<file path="src/rtl/traffic_ctrl_param.sv">
// Two-road traffic light controller with per-line BCD countdown and manual override.
// Latency: lamps and BCD are combinational from state/cnt; state advances on a tick edge.
// Backpressure: none; tick is a free-running enable and every output is always valid.
//
// Ports:
//   clk, reset (sync, active low)      - single clock domain
//   tick                               - one-cycle timing enable, gates all phase timing
//   chedo                              - 1 = automatic cycling, 0 = manual (den selects green)
//   den                                - manual request: 0 = line 1 green, 1 = line 2 green
//   light1/light2                      - {red,yellow,green} one-hot lamps per line
//   bcd1/bcd2                          - {tens,ones} countdown to next lamp change per line
//   disp_en                            - countdown valid (automatic mode, no reload pending)
module traffic_ctrl_param #(
    parameter int T_GREEN  = 22,
    parameter int T_YELLOW = 3,
    parameter int T_ALLRED = 1,
    parameter int CNT_W    = 7
) (
    input  logic       clk,
    input  logic       reset,
    input  logic       tick,
    input  logic       chedo,
    input  logic       den,
    output logic [2:0] light1,
    output logic [2:0] light2,
    output logic [7:0] bcd1,
    output logic [7:0] bcd2,
    output logic       disp_en
);

    typedef logic [CNT_W-1:0] cnt_t;

    typedef enum logic [2:0] {
        S_G1  = 3'd0,
        S_Y1  = 3'd1,
        S_AR1 = 3'd2,
        S_G2  = 3'd3,
        S_Y2  = 3'd4,
        S_AR2 = 3'd5
    } state_t;

    localparam cnt_t LEN_G = cnt_t'(T_GREEN - 1);
    localparam cnt_t LEN_Y = cnt_t'(T_YELLOW - 1);
    localparam cnt_t LEN_A = cnt_t'(T_ALLRED - 1);

    // Offsets added to cnt to reach the next lamp change of the line that is
    // not the one being timed by the current phase.
    localparam logic [7:0] OFS_A   = 8'(T_ALLRED);
    localparam logic [7:0] OFS_YA  = 8'(T_YELLOW + T_ALLRED);
    localparam logic [7:0] OFS_GYA = 8'(T_GREEN + T_YELLOW + T_ALLRED);

    localparam logic [2:0] LAMP_R = 3'b100;
    localparam logic [2:0] LAMP_Y = 3'b010;
    localparam logic [2:0] LAMP_G = 3'b001;

    state_t state_q, state_d;
    cnt_t   cnt_q, cnt_d;
    logic   chedo_q, chedo_d;       // edge-detect history, resets to 1 so reset is not an edge
    logic   disp_en_q, disp_en_d;   // chedo seen high at the last non-reset edge

    logic       auto_edge;
    logic [7:0] cnt8;
    logic [7:0] cd1, cd2;

    function automatic cnt_t phase_len_m1(input state_t s);
        case (s)
            S_G1, S_G2: phase_len_m1 = LEN_G;
            S_Y1, S_Y2: phase_len_m1 = LEN_Y;
            default:    phase_len_m1 = LEN_A;
        endcase
    endfunction

    function automatic logic [7:0] to_bcd(input logic [7:0] v);
        to_bcd = {4'(v / 8'd10), 4'(v % 8'd10)};
    endfunction

    // Next-state / counter logic
    always_comb begin
        state_d   = state_q;
        cnt_d     = cnt_q;
        chedo_d   = chedo;
        disp_en_d = chedo;
        auto_edge = chedo & ~chedo_q;

        if (auto_edge) begin
            // Re-entering automatic mode restarts the current phase so the
            // countdown shown is a full, truthful one.
            cnt_d = phase_len_m1(state_q);
        end else if (tick) begin
            if (!chedo && state_q == S_G1) begin
                if (den) begin
                    state_d = S_Y1;
                    cnt_d   = LEN_Y;
                end
            end else if (!chedo && state_q == S_G2) begin
                if (!den) begin
                    state_d = S_Y2;
                    cnt_d   = LEN_Y;
                end
            end else if (cnt_q != '0) begin
                cnt_d = cnt_q - cnt_t'(1);
            end else begin
                case (state_q)
                    S_G1:    state_d = S_Y1;
                    S_Y1:    state_d = S_AR1;
                    S_AR1:   state_d = (!chedo && !den) ? S_G1 : S_G2;
                    S_G2:    state_d = S_Y2;
                    S_Y2:    state_d = S_AR2;
                    S_AR2:   state_d = (!chedo && den) ? S_G2 : S_G1;
                    default: state_d = S_G1;
                endcase
                cnt_d = phase_len_m1(state_d);
            end
        end
    end

    always_ff @(posedge clk) begin
        if (!reset) begin
            state_q   <= S_G1;
            cnt_q     <= LEN_G;
            chedo_q   <= 1'b1;
            disp_en_q <= 1'b0;
        end else begin
            state_q   <= state_d;
            cnt_q     <= cnt_d;
            chedo_q   <= chedo_d;
            disp_en_q <= disp_en_d;
        end
    end

    // Lamp decode and countdown values
    always_comb begin
        light1 = LAMP_R;
        light2 = LAMP_R;
        cnt8   = 8'(cnt_q);
        cd1    = cnt8;
        cd2    = cnt8;
        case (state_q)
            S_G1: begin
                light1 = LAMP_G;
                cd2    = cnt8 + OFS_YA;
            end
            S_Y1: begin
                light1 = LAMP_Y;
                cd2    = cnt8 + OFS_A;
            end
            S_AR1: begin
                cd1 = cnt8 + OFS_GYA;
            end
            S_G2: begin
                light2 = LAMP_G;
                cd1    = cnt8 + OFS_YA;
            end
            S_Y2: begin
                light2 = LAMP_Y;
                cd1    = cnt8 + OFS_A;
            end
            S_AR2: begin
                cd2 = cnt8 + OFS_GYA;
            end
            default: begin
                light1 = LAMP_R;
                light2 = LAMP_R;
            end
        endcase
    end

    assign bcd1    = to_bcd(cd1);
    assign bcd2    = to_bcd(cd2);
    // The combinational chedo term drops the display at once on a switch to manual.
    assign disp_en = disp_en_q & chedo;

endmodule

</file>
<file path="config.mk">
export PLATFORM = asap7
export DESIGN_NAME = traffic_ctrl_param
export DESIGN_NICKNAME = d
export VERILOG_FILES = /design/src/rtl/traffic_ctrl_param.sv
export SDC_FILE = /design/constraint.sdc
export NUM_CORES = 1
export LEC_CHECK = 0
export BUFFER_PORTS_ARGS = -buffer_cell BUFx2_ASAP7_75t_R
export CORE_ASPECT_RATIO = 0.75
export CORE_MARGIN = 2.5
export CORE_UTILIZATION = 40
export CORNER = BC
export DETAILED_ROUTE_END_ITERATION = 10
export GPL_TIMING_DRIVEN = 1
export SLEW_MARGIN = 10
export SYNTH_ARGS = -nofsm -noshare
export SYNTH_HDL_FRONTEND = slang
export SYNTH_SLANG_ARGS = --single-unit
</file>
<file path="constraint.sdc">
# times in ps, capacitances in fF
create_clock -name clk -period 370 [get_ports clk]
set_input_delay 74 -clock clk [delete_from_list [all_inputs] [get_ports clk]]
set_output_delay 74 -clock clk [all_outputs]
set_load 0.5 [all_outputs]
</file>
==> summary.txt, run 1 <==
Outcome
  – Run status: finished, violations left
  – Failing checks: setup timing

Die
  – Die outline area: roughly 240 sq um
  – Chip Height: approximately 14 um
  – Horizontal die dimension: 17.17 um
  – Number of placed I/O pins: 28
  – Effective utilization at floorplan: between 40% and 50%
  – Core region area: between 100 and 150 sq um
  – Number of placement rows: 33

Cells and area
  – ANT cells: 0
  – Final layout net count: 516
  – Fraction of final layout cells sized beyond drive strength 1: about half
  – Area overhead of the layout relative to synthesis: 27.05%

Clock network
  – Clock transition at the registers of the reported paths: around 12 ps
  – Clock insertion delay at the later pin of the skew report: between 30 and 40 ps
  – Htree depth: 1
  – Number of buffers added by the clock tree synthesis step: 3
  – Total clock sinks: 12
  – CTS Root Buffer Type: BUFx4
  – Clock tree from TritonCTS: built
  – Clock Path Buffers: 2

Worst setup path
  – Data arrival time of the critical path: about 340 ps
  – Internal reg-to-reg setup slack: between 100 and 150 ps
  – FF-to-FF Start: cnt_q[1]
  – Kind of launch point of the worst setup path: register
  – Critical path peak fanout: 9
  – Cell family with most CP delay: compound AO/OA/AOI/OAI gates
  – CP max stage delay: roughly 43 ps
  – Worst reg-to-reg path cell count: 10
  – Worst reg2reg endpoint: cnt_q[0]
  – Buf+Inv Stages, Crit Path: 2
  – Cells along the critical path: BUFx6f, OR4x2, XNOR2x2, AOI221x1, AO22x1, AOI22x1, NOR2x1, AO221x1, OA211x2, OR3x1, BUFx3
  – Critical path start-end classification: reg -> out
  – Slowest cell on the critical path: DFFHQNx1
  – Required time of the worst setup path: roughly 300 ps
  – Critical Path Sink Type: output pin

Timing
  – Crit path setup slack, layout: -40.40 ps
  – RSZ-0062 raised after global routing: yes
  – Final setup fails: 11
  – Max Clk Rate: between 2000 and 2500 MHz
  – Fin crit period: 410.4 ps
  – Final Max Tran Viols: 0
  – Final setup skew: approximately 0.99 ps
  – Hold Violations, Final: 0
  – Relative slew slack: 83.65%
  – Share of the cycle needed by the critical path after routing: 110.9%
  – Setup TNS: -342.4 ps
  – Pin slew with the least headroom to its limit: roughly 52 ps

Placed design
  – Routability congestion estimate: a little under 0.6
  – Count of port buffers added during placement: 27
  – Post-Place Setup Slack: -5.944 ps
  – Dpl hpwl: 935.3 um

Pwr
  – Peak supply drop: between 1500 and 2000 uV
  – Comb pwr share: 82.8%
  – Clock Power Share: about 6.4%
  – Final total power: between 0.0005 and 0.0006 W
  – Internal portion of total power: around 0.00032 W
  – Part of the power in registers: a little over a tenth
  – P_sw: roughly 0.00023 W
  – Cell area power density: around 10000 nW/um^2
  – Leak: about 45 nW
  – Switch share: 41.75%

Route
  – Mean routed wirelength per cell: 2.101 um
  – Average via count per standard cell: roughly 7.7
  – Total routed wire length on the M2 layer: ~500 um
  – Count of vias placed by the detailed router: about 4500
  – Number of routed nets with antenna violations: 0
  – DRC violation count after routing: 0
  – First DRT Iteration DRCs: between 100 and 150
  – Total length of routed M3 wires: 572 um
  – WL M4: between 100 and 150 um
  – Iteration count of the initial detailed-routing pass: 4
  – Final wirelength: 1.208 mm

Yosys
  – Mapped Nets: 416
  – Yosys reg bits: 12
  – Share of the synthesized area in the top cell type: around 9%
  – Yosys warnings: 1
  – Cell type with the highest aggregate area in the netlist: AO21x1
  – Share of the yosys chip area belonging to registers: slightly below 8%
  – Area contributors post-synth: AO21x1, AND2x2, DFFHQNx1
  – Mapped Area: ~44 sq um
  – Netlist cell types: 42
  – Cells after synthesis: a little over 400
  – Mean instance size in the synthesized netlist: between 0.1 and 0.15 sq um

GRT
  – Final global-route overflow total: 0
  – Via count of the first global-routing pass: ~3800
  – Largest net degree at the start of global routing: 14
  – Global-route wire length before repair: between 1.5 and 2 mm
  – Tot GR Track Use: 5.582%

Min path
  – Number of instances on the worst hold path: 2
  – Worst hold-check path type: in -> reg
  – Min-Delay Endpoint: cnt_q[0]
  – Beginning of the worst hold path: reset

Run
  – Maxcap violations: 0
[placed cells by master (no fill, tap or decap), drive strengths merged, types with 7 or more instances in the layout]
master,n
AND3,24
OA211,9
AO32,9
AND4,9
OR4,9
AO221,12
XNOR2,15
NAND2,32
DFFHQN,12
OA21,25
OR2,7
OAI21,15
BUF,129
AND2,40
NOR2,22
OR3,32
INV,17
AO21,47
[through the flow]
step	instances	hold WS [ps]	util [%]	area [sq um]
floorplan	411	72.61	-	44.41
global placement	546	68.22	48.66	52.44
detailed placement	546	69.00	48.66	52.44
CTS	561	53.51	50.69	54.63
global route	575	54.35	52.35	56.42
finish	575	53.36	52.35	56.42
[Yosys cell counts, drive strengths merged]
cell	instances
AO221	12
AOI22	3
XNOR2	15
OR4	9
INV	17
OA31	3
OR5	4
NAND2	32
DFFHQN	12
OAI22	2
BUF	31
AOI21	6
AND3	24
AND4	9
NOR3	2
NAND3	3
AO31	5
AOI211	3
AND5	1
AND2	40
OA21	25
OR3	32
AO21	47
NOR2	22
XOR2	1
AO222	1
OR2	7
OA22	2
AOI221	2
OAI21	15
AO32	9
AO22	6
OA211	9
[power groups by stage]
stage                     logic [W]  registers, W  clock network [W]
after global placement     0.000414     0.0000610                  0
after detailed placement   0.000417     0.0000610                  0
after CTS                  0.000439     0.0000597          0.0000349
after global routing       0.000475     0.0000600          0.0000361
final                      0.000457     0.0000598          0.0000351
after floorplan            0.000327     0.0000592                  0
[per-layer routing]
layer	GRT usage (%)	vias up	share of wire [%]
M3	11.14	281	47
M7	0	-	0
M5	0.6443	0	1.4
M4	1.117	27	9.6
M1	-	1725	-
M6	0	0	0
M2	13.75	2422	41
[state kept, by name, summed over array words and instances (netlist names)]
| signal | count |
|---|---|
| cnt_q | 7 |
| state_q | 3 |
| disp_en_q | 1 |
| chedo_q | 1 |
[how the worst max path moves through the flow]
| stage | end | slack (ps) | start | depth (start not counted) |
|---|---|---|---|---|
| 6_report | bcd2[2] | -40 | cnt_q[2] | 11 |
| 5_1_grt | bcd2[2] | -49 | cnt_q[3] | 13 |
| 4_1_cts | bcd2[2] | -39 | cnt_q[3] | 13 |
| 3_5_place_dp | bcd2[1] | -6 | cnt_q[2] | 12 |
| 3_3_place_gp | bcd2[2] | -4 | cnt_q[3] | 13 |
| 2_1_floorplan | bcd1[1] | 8 | cnt_q[4] | 11 |
[cells by family after synthesis]
group,synth area share (%)
AOI/OAI and AO/OA,39.92
xor gates and xnor gates,5.778
buffers and inverters,8.076
DFF,7.879
and+or+nand+nor,38.35
[final cells by class]
cell class / instances / area, sq um
repair buffers: 126 / 11.69
inverters: 17 / 0.8165
flip-flops and latches: 12 / 3.528
fillers: 557 / 51.35
clock buffers: 3 / 0.3062
multi-input cells: 351 / 38.16
well taps: 66 / 1.925
[what timing repair did]
item	CTS	global route
pin swaps	28	28
hold buffers	0	0
gates resized for setup	27	14
setup buffers	12	15
setup endpoints to repair	12	12
Note: power is estimated with default switching activity, not from simulation.
==> inputs of run 2 (changes only) <==
Settings changed: SKIP_CTS_REPAIR_TIMING set to 1.
==> run 2 against run 1 <==
  * The flow still finishes with violations (setup timing)
  * Via count shrank 2.0%
  * First-iteration DRC count fell by 0.75%
  * Register-to-register slack about the same
  * Count of clock-buffer cells in the layout did not move
  * Largest cell class unchanged
==> summary.txt, run 2 (synthesized netlist as in run 1, its figures left out) <==
Outcome
  – Run status: finished, violations left
  – Failing checks: setup timing

Cells and area
  – Final core utilization: between 50% and 60%
  – Commonest cells after routing, fill and taps aside: BUFx3, AO21x1, AND2x2
  – Fillers: approximately 570
  – Area overhead of the layout relative to synthesis: 23.87%
  – Largest register by flop count: cnt_q
  – Final layout net count: around 500
  – Number of flip-flops under the largest register name: 7
  – Regs by FF count: cnt_q (7), state_q (3)
  – Most common cell after layout, fill and taps aside: BUFx3
  – ANT cells: 0
  – Fraction of final layout cells sized beyond drive strength 1: 49.29%

Clock network
  – Total clock sinks: 12
  – Htree depth: 1
  – Clock Path Buffers: 2
  – Clock tree from TritonCTS: built
  – Clock insertion delay at the later pin of the skew report: between 30 and 40 ps
  – Number of buffers added by the clock tree synthesis step: 3
  – CTS Root Buffer Type: BUFx4
  – Clock transition at the registers of the reported paths: 12 ps

Worst setup path
  – Data arrival time of the critical path: roughly 340 ps
  – Critical path peak fanout: 5
  – Critical path depth: 13
  – Internal reg-to-reg setup slack: roughly 120 ps
  – Buf+Inv Stages, Crit Path: 4
  – Critical path start-end classification: reg -> out
  – CP most frequent cell: BUFx3
  – Start point of the critical path: cnt_q[3]
  – Critical Path Sink Type: output pin
  – Worst reg2reg endpoint: cnt_q[0]
  – Worst reg-to-reg path cell count: 10
  – Required time of the worst setup path: roughly 300 ps
  – Cells along the critical path: BUFx3, BUFx6f, OR4x1, AND5x1, AO21x1, OR3x1, BUFx3, OA31x2, AND2x4, AO221x1, OA211x2, OR3x1, BUFx3
  – FF-to-FF Start: cnt_q[1]
  – Worst Setup EP: bcd2[2]
  – Slowest cell on the critical path: DFFHQNx1
  – CP max stage delay: ~40 ps
  – Kind of launch point of the worst setup path: register
  – Cell family with most CP delay: simple AND/OR/NAND/NOR gates

Route
  – Total routed wire length on the M2 layer: just under 500 um
  – Average via count per standard cell: just under 8
  – DRC violation count after routing: 0
  – Mean routed wirelength per cell: 2.102 um
  – Final wirelength: 1.179 mm
  – First DRT Iteration DRCs: approximately 130
  – WL M4: 120 um
  – Number of routed nets with antenna violations: 0
  – Count of vias placed by the detailed router: roughly 4400
  – Total length of routed M3 wires: around 560 um
  – Iteration count of the initial detailed-routing pass: 4

Timing
  – Final setup skew: between 1 and 1.5 ps
  – Share of the cycle needed by the critical path after routing: 111.3%
  – Max Clk Rate: 2429 MHz
  – Hold Violations, Final: 0
  – Fin crit period: 411.7 ps
  – Final setup fails: 11
  – Relative slew slack: 83.31%
  – RSZ-0062 raised after global routing: yes
  – Pin slew with the least headroom to its limit: around 53 ps
  – Crit path setup slack, layout: -41.72 ps
  – Final Max Tran Viols: 0

Die
  – Horizontal die dimension: 17.17 um
  – Core region area: roughly 110 sq um
  – Number of placed I/O pins: 28
  – Die outline area: 242.5 sq um
  – Chip Height: around 14 um
  – Number of placement rows: 33
  – Effective utilization at floorplan: between 40 and 50%

Placed design
  – Dpl hpwl: about 940 um
  – Post-Place Setup Slack: -5.944 ps
  – Routability congestion estimate: ~0.58
  – Count of port buffers added during placement: 27

Run
  – Maxcap violations: 0

Min path
  – Worst hold-check path type: in -> reg
  – Number of instances on the worst hold path: 2
  – Beginning of the worst hold path: reset

Pwr
  – Leak: 43.21 nW
  – Peak supply drop: 1823 uV
  – Cell area power density: between 9000 and 10000 nW/um^2

GRT
  – Largest net degree at the start of global routing: 14
  – Final global-route overflow total: 0
  – Global-route wire length before repair: roughly 1.8 mm
  – Tot GR Track Use: under 10%
  – Via count of the first global-routing pass: between 3000 and 4000
==> run 2: cell type report <==
cell class | count | area [sq um] | area share [%]
repair buffers | 112 | 10.35 | 18.82
multi-input cells | 351 | 38.08 | 69.23
clock buffers | 3 | 0.3062 | 0.5566
well taps | 66 | 1.925 | 3.499
inverters | 17 | 0.8165 | 1.484
flip-flops and latches | 12 | 3.528 | 6.414
==> run 2: power by group <==
group / internal [W] / total (W) / switching, W
registers: 0.0000547 / 0.0000600 / 0.00000527
logic: 0.000238 / 0.000444 / 0.000206
clock network: 0.0000194 / 0.0000351 / 0.0000157
==> run 2: through the flow <==
stage | setup TNS [ps] | area [sq um] | total power [W] | instances | hold slack, ps
2_1_floorplan | 0 | 44.41 | 0.0003862 | 411 | 72.61
3_3_place_gp | -6.907 | 52.44 | 0.0004750 | 546 | 68.22
3_5_place_dp | -11.97 | 52.44 | 0.0004776 | 546 | 69.00
4_1_cts | -369.2 | 52.75 | 0.0005118 | 549 | 53.51
5_1_grt | -432.4 | 55.01 | 0.0005591 | 561 | 54.35
6_report | -337.1 | 55.01 | 0.0005391 | 561 | 53.27
==> run 2: layer usage <==
layer  global-route usage, %  vias to the layer above  share of wire, %
M6                         0                        0                 0
M1                         -                     1697                 -
M4                     1.197                       24                10
M7                         0                        -                 0
M3                     10.70                      279                47
M5                    0.5934                        0              0.93
M2                     13.64                     2367                41
==> run 2: how the worst min path moves through the flow <==
stage,endpoint
after floorplan,cnt_q[6]
after global placement,cnt_q[6]
after detailed placement,cnt_q[6]
after CTS,cnt_q[0]
after global routing,cnt_q[0]
final,cnt_q[0]
==> inputs of run 3 (changes only) <==
--- a/config.mk
+++ b/config.mk
@@ -8,3 +8,2 @@
 export BUFFER_PORTS_ARGS = -buffer_cell BUFx2_ASAP7_75t_R
-export CORE_ASPECT_RATIO = 0.75
 export CORE_MARGIN = 2.5
==> constraint.sdc (replaced) <==
# times in ps, capacitances in fF
create_clock -name clk -period 370 [get_ports clk]
set_input_delay 37 -clock clk [delete_from_list [all_inputs] [get_ports clk]]
set_output_delay 37 -clock clk [all_outputs]
set_load 0.5 [all_outputs]
==> run 3 against run 2 <==
  * The flow still finishes with violations (setup timing)
  * Worst setup slack better by 38 ps
  * Register-to-register slack worse by 2 ps
  * Flip-flop and latch count stayed put
  * Cell area is 3.0% lower
  * Clock skew is 0.92 ps higher
  * Critical endpoint is now bcd1[1]
==> summary.txt, run 3 (synthesized netlist as in run 1, its figures left out) <==
Worst setup path
  – Kind of launch point of the worst setup path: register
  – Required time of the worst setup path: ~330 ps
  – Data arrival time of the critical path: between 300 and 400 ps
  – Critical Path Sink Type: output pin
  – Critical path peak fanout: 6
  – Critical path start-end classification: reg -> out

Route
  – Average via count per standard cell: between 7 and 8
  – DRC violation count after routing: 0
  – Final wirelength: 1.131 mm
  – Count of vias placed by the detailed router: approximately 4200
  – Iteration count of the initial detailed-routing pass: 6
  – Mean routed wirelength per cell: about 2.0 um
  – First DRT Iteration DRCs: 141
  – Number of routed nets with antenna violations: 0

Outcome
  – Failing checks: setup timing
  – Run status: finished, violations left

Die
  – Horizontal die dimension: roughly 16 um
  – Chip Height: around 16 um
  – Number of placement rows: 38
  – Number of placed I/O pins: 28
  – Effective utilization at floorplan: between 40% and 50%
  – Core region area: around 110 sq um
  – Die outline area: between 200 and 250 sq um

Timing
  – Fin crit period: 374.2 ps
  – Final setup fails: 3
  – Crit path setup slack, layout: -4.168 ps
  – Pin slew with the least headroom to its limit: about 54 ps
  – Worst hold-check slack: 22.00 ps
  – RSZ-0062 raised after global routing: yes
  – Final setup skew: about 2.1 ps
  – Share of the cycle needed by the critical path after routing: 101.1%
  – Relative slew slack: between 80 and 90%
  – Final Max Tran Viols: 0
  – Max Clk Rate: around 2700 MHz
  – Hold Violations, Final: 0

GRT
  – Via count of the first global-routing pass: roughly 3600
  – Final global-route overflow total: 0
  – Tot GR Track Use: 5.137%
  – Largest net degree at the start of global routing: 15
  – Global-route wire length before repair: about 1.7 mm

Cells and area
  – Most common cell after layout, fill and taps aside: BUFx3
  – Fraction of final layout cells sized beyond drive strength 1: between 40% and 50%
  – ANT cells: 0
  – Largest register by flop count: cnt_q
  – Area overhead of the layout relative to synthesis: 20.16%
  – Cell area after layout: 53.36 sq um
  – Final layout net count: between 400 and 500
  – Number of flip-flops under the largest register name: 7
  – Commonest cells after routing, fill and taps aside: BUFx3, AO21x1, AND2x2
  – Regs by FF count: cnt_q (7), state_q (3)
  – Non-filler instance count after layout: about 550

Placed design
  – Routability congestion estimate: 0.5605
  – Post-Place Setup Slack: 8.951 ps
  – Total placed instance area: just under 50 sq um
  – Count of port buffers added during placement: 27
  – DP Cell Count: slightly above 500
  – Dpl hpwl: about 870 um

Clock network
  – Number of buffers added by the clock tree synthesis step: 3
  – Clock insertion delay at the later pin of the skew report: 31 ps
  – Clock tree from TritonCTS: built
  – Total clock sinks: 12
  – CTS Root Buffer Type: BUFx2
  – Clock transition at the registers of the reported paths: 17 ps
  – Clock Path Buffers: 2
  – Htree depth: 1

Pwr
  – Final total power: approximately 0.00052 W
  – Cell area power density: slightly below 10000 nW/um^2
  – Leak: about 40 nW
  – Peak supply drop: around 4000 uV

Run
  – Maxcap violations: 0

Min path
  – Worst hold-check path type: in -> reg
==> run 3: cell types whose count changed in the layout (fill, tap and decap cells not counted), sizes merged <==
cell,change
BUF,-18
==> run 3: cell type report <==
cell class / count / area, sq um
multi-input combinational: 351 / 37.79
inverter: 17 / 0.8748
sequential: 12 / 3.616
tap: 76 / 2.216
timing repair buffer: 93 / 8.529
clock buffer: 4 / 0.3353
fill: 579 / 54.12
==> run 3: worst paths after layout <==
path,slack (ps),cells after the start,endpoint,startpoint
max,-4,11,bcd1[1],cnt_q[3]
min,22,2,chedo_q,reset
max reg2reg,116,9,cnt_q[0],cnt_q[0]
min reg2reg,73,2,cnt_q[5],cnt_q[5]
==> run 3: critical path, stage by stage (launching register included) <==
cell and delay [ps]:
DFFHQNx2 52, OA211x2 40, BUFx6f 17, OA31x2 16, AO221x1 26, OA21x2 20, OA211x2 28, OR3x2 32
AND3x1 16, OR3x1 18, OA211x2 27, BUFx3 13
==> run 3: per-layer routing <==
| metal | GRT usage, % | vias to the layer above | routed length, um |
|---|---|---|---|
| M7 | 0 | - | 0 |
| M6 | 0 | 0 | 0 |
| M5 | 0.6858 | 0 | 14 |
| M4 | 1.091 | 20 | 108 |
| M3 | 11.02 | 251 | 588 |
| M2 | 11.71 | 2254 | 420 |
| M1 | - | 1660 | - |
==> run 3: stage by stage <==
step	utilization, %	setup TNS, ps
after floorplan	-	0
after global placement	45.18	0
after detailed placement	45.18	0
after CTS	45.50	-140.0
after global routing	49.65	-33.89
final	49.65	-6.890
==> run 3: power breakdown <==
part	total [W]	switching, W	internal [W]
Sequential	0.0000629	0.00000763	0.0000552
Clock	0.0000345	0.0000171	0.0000174
Combinational	0.000423	0.000199	0.000225
Total	0.000521	0.000223	0.000297
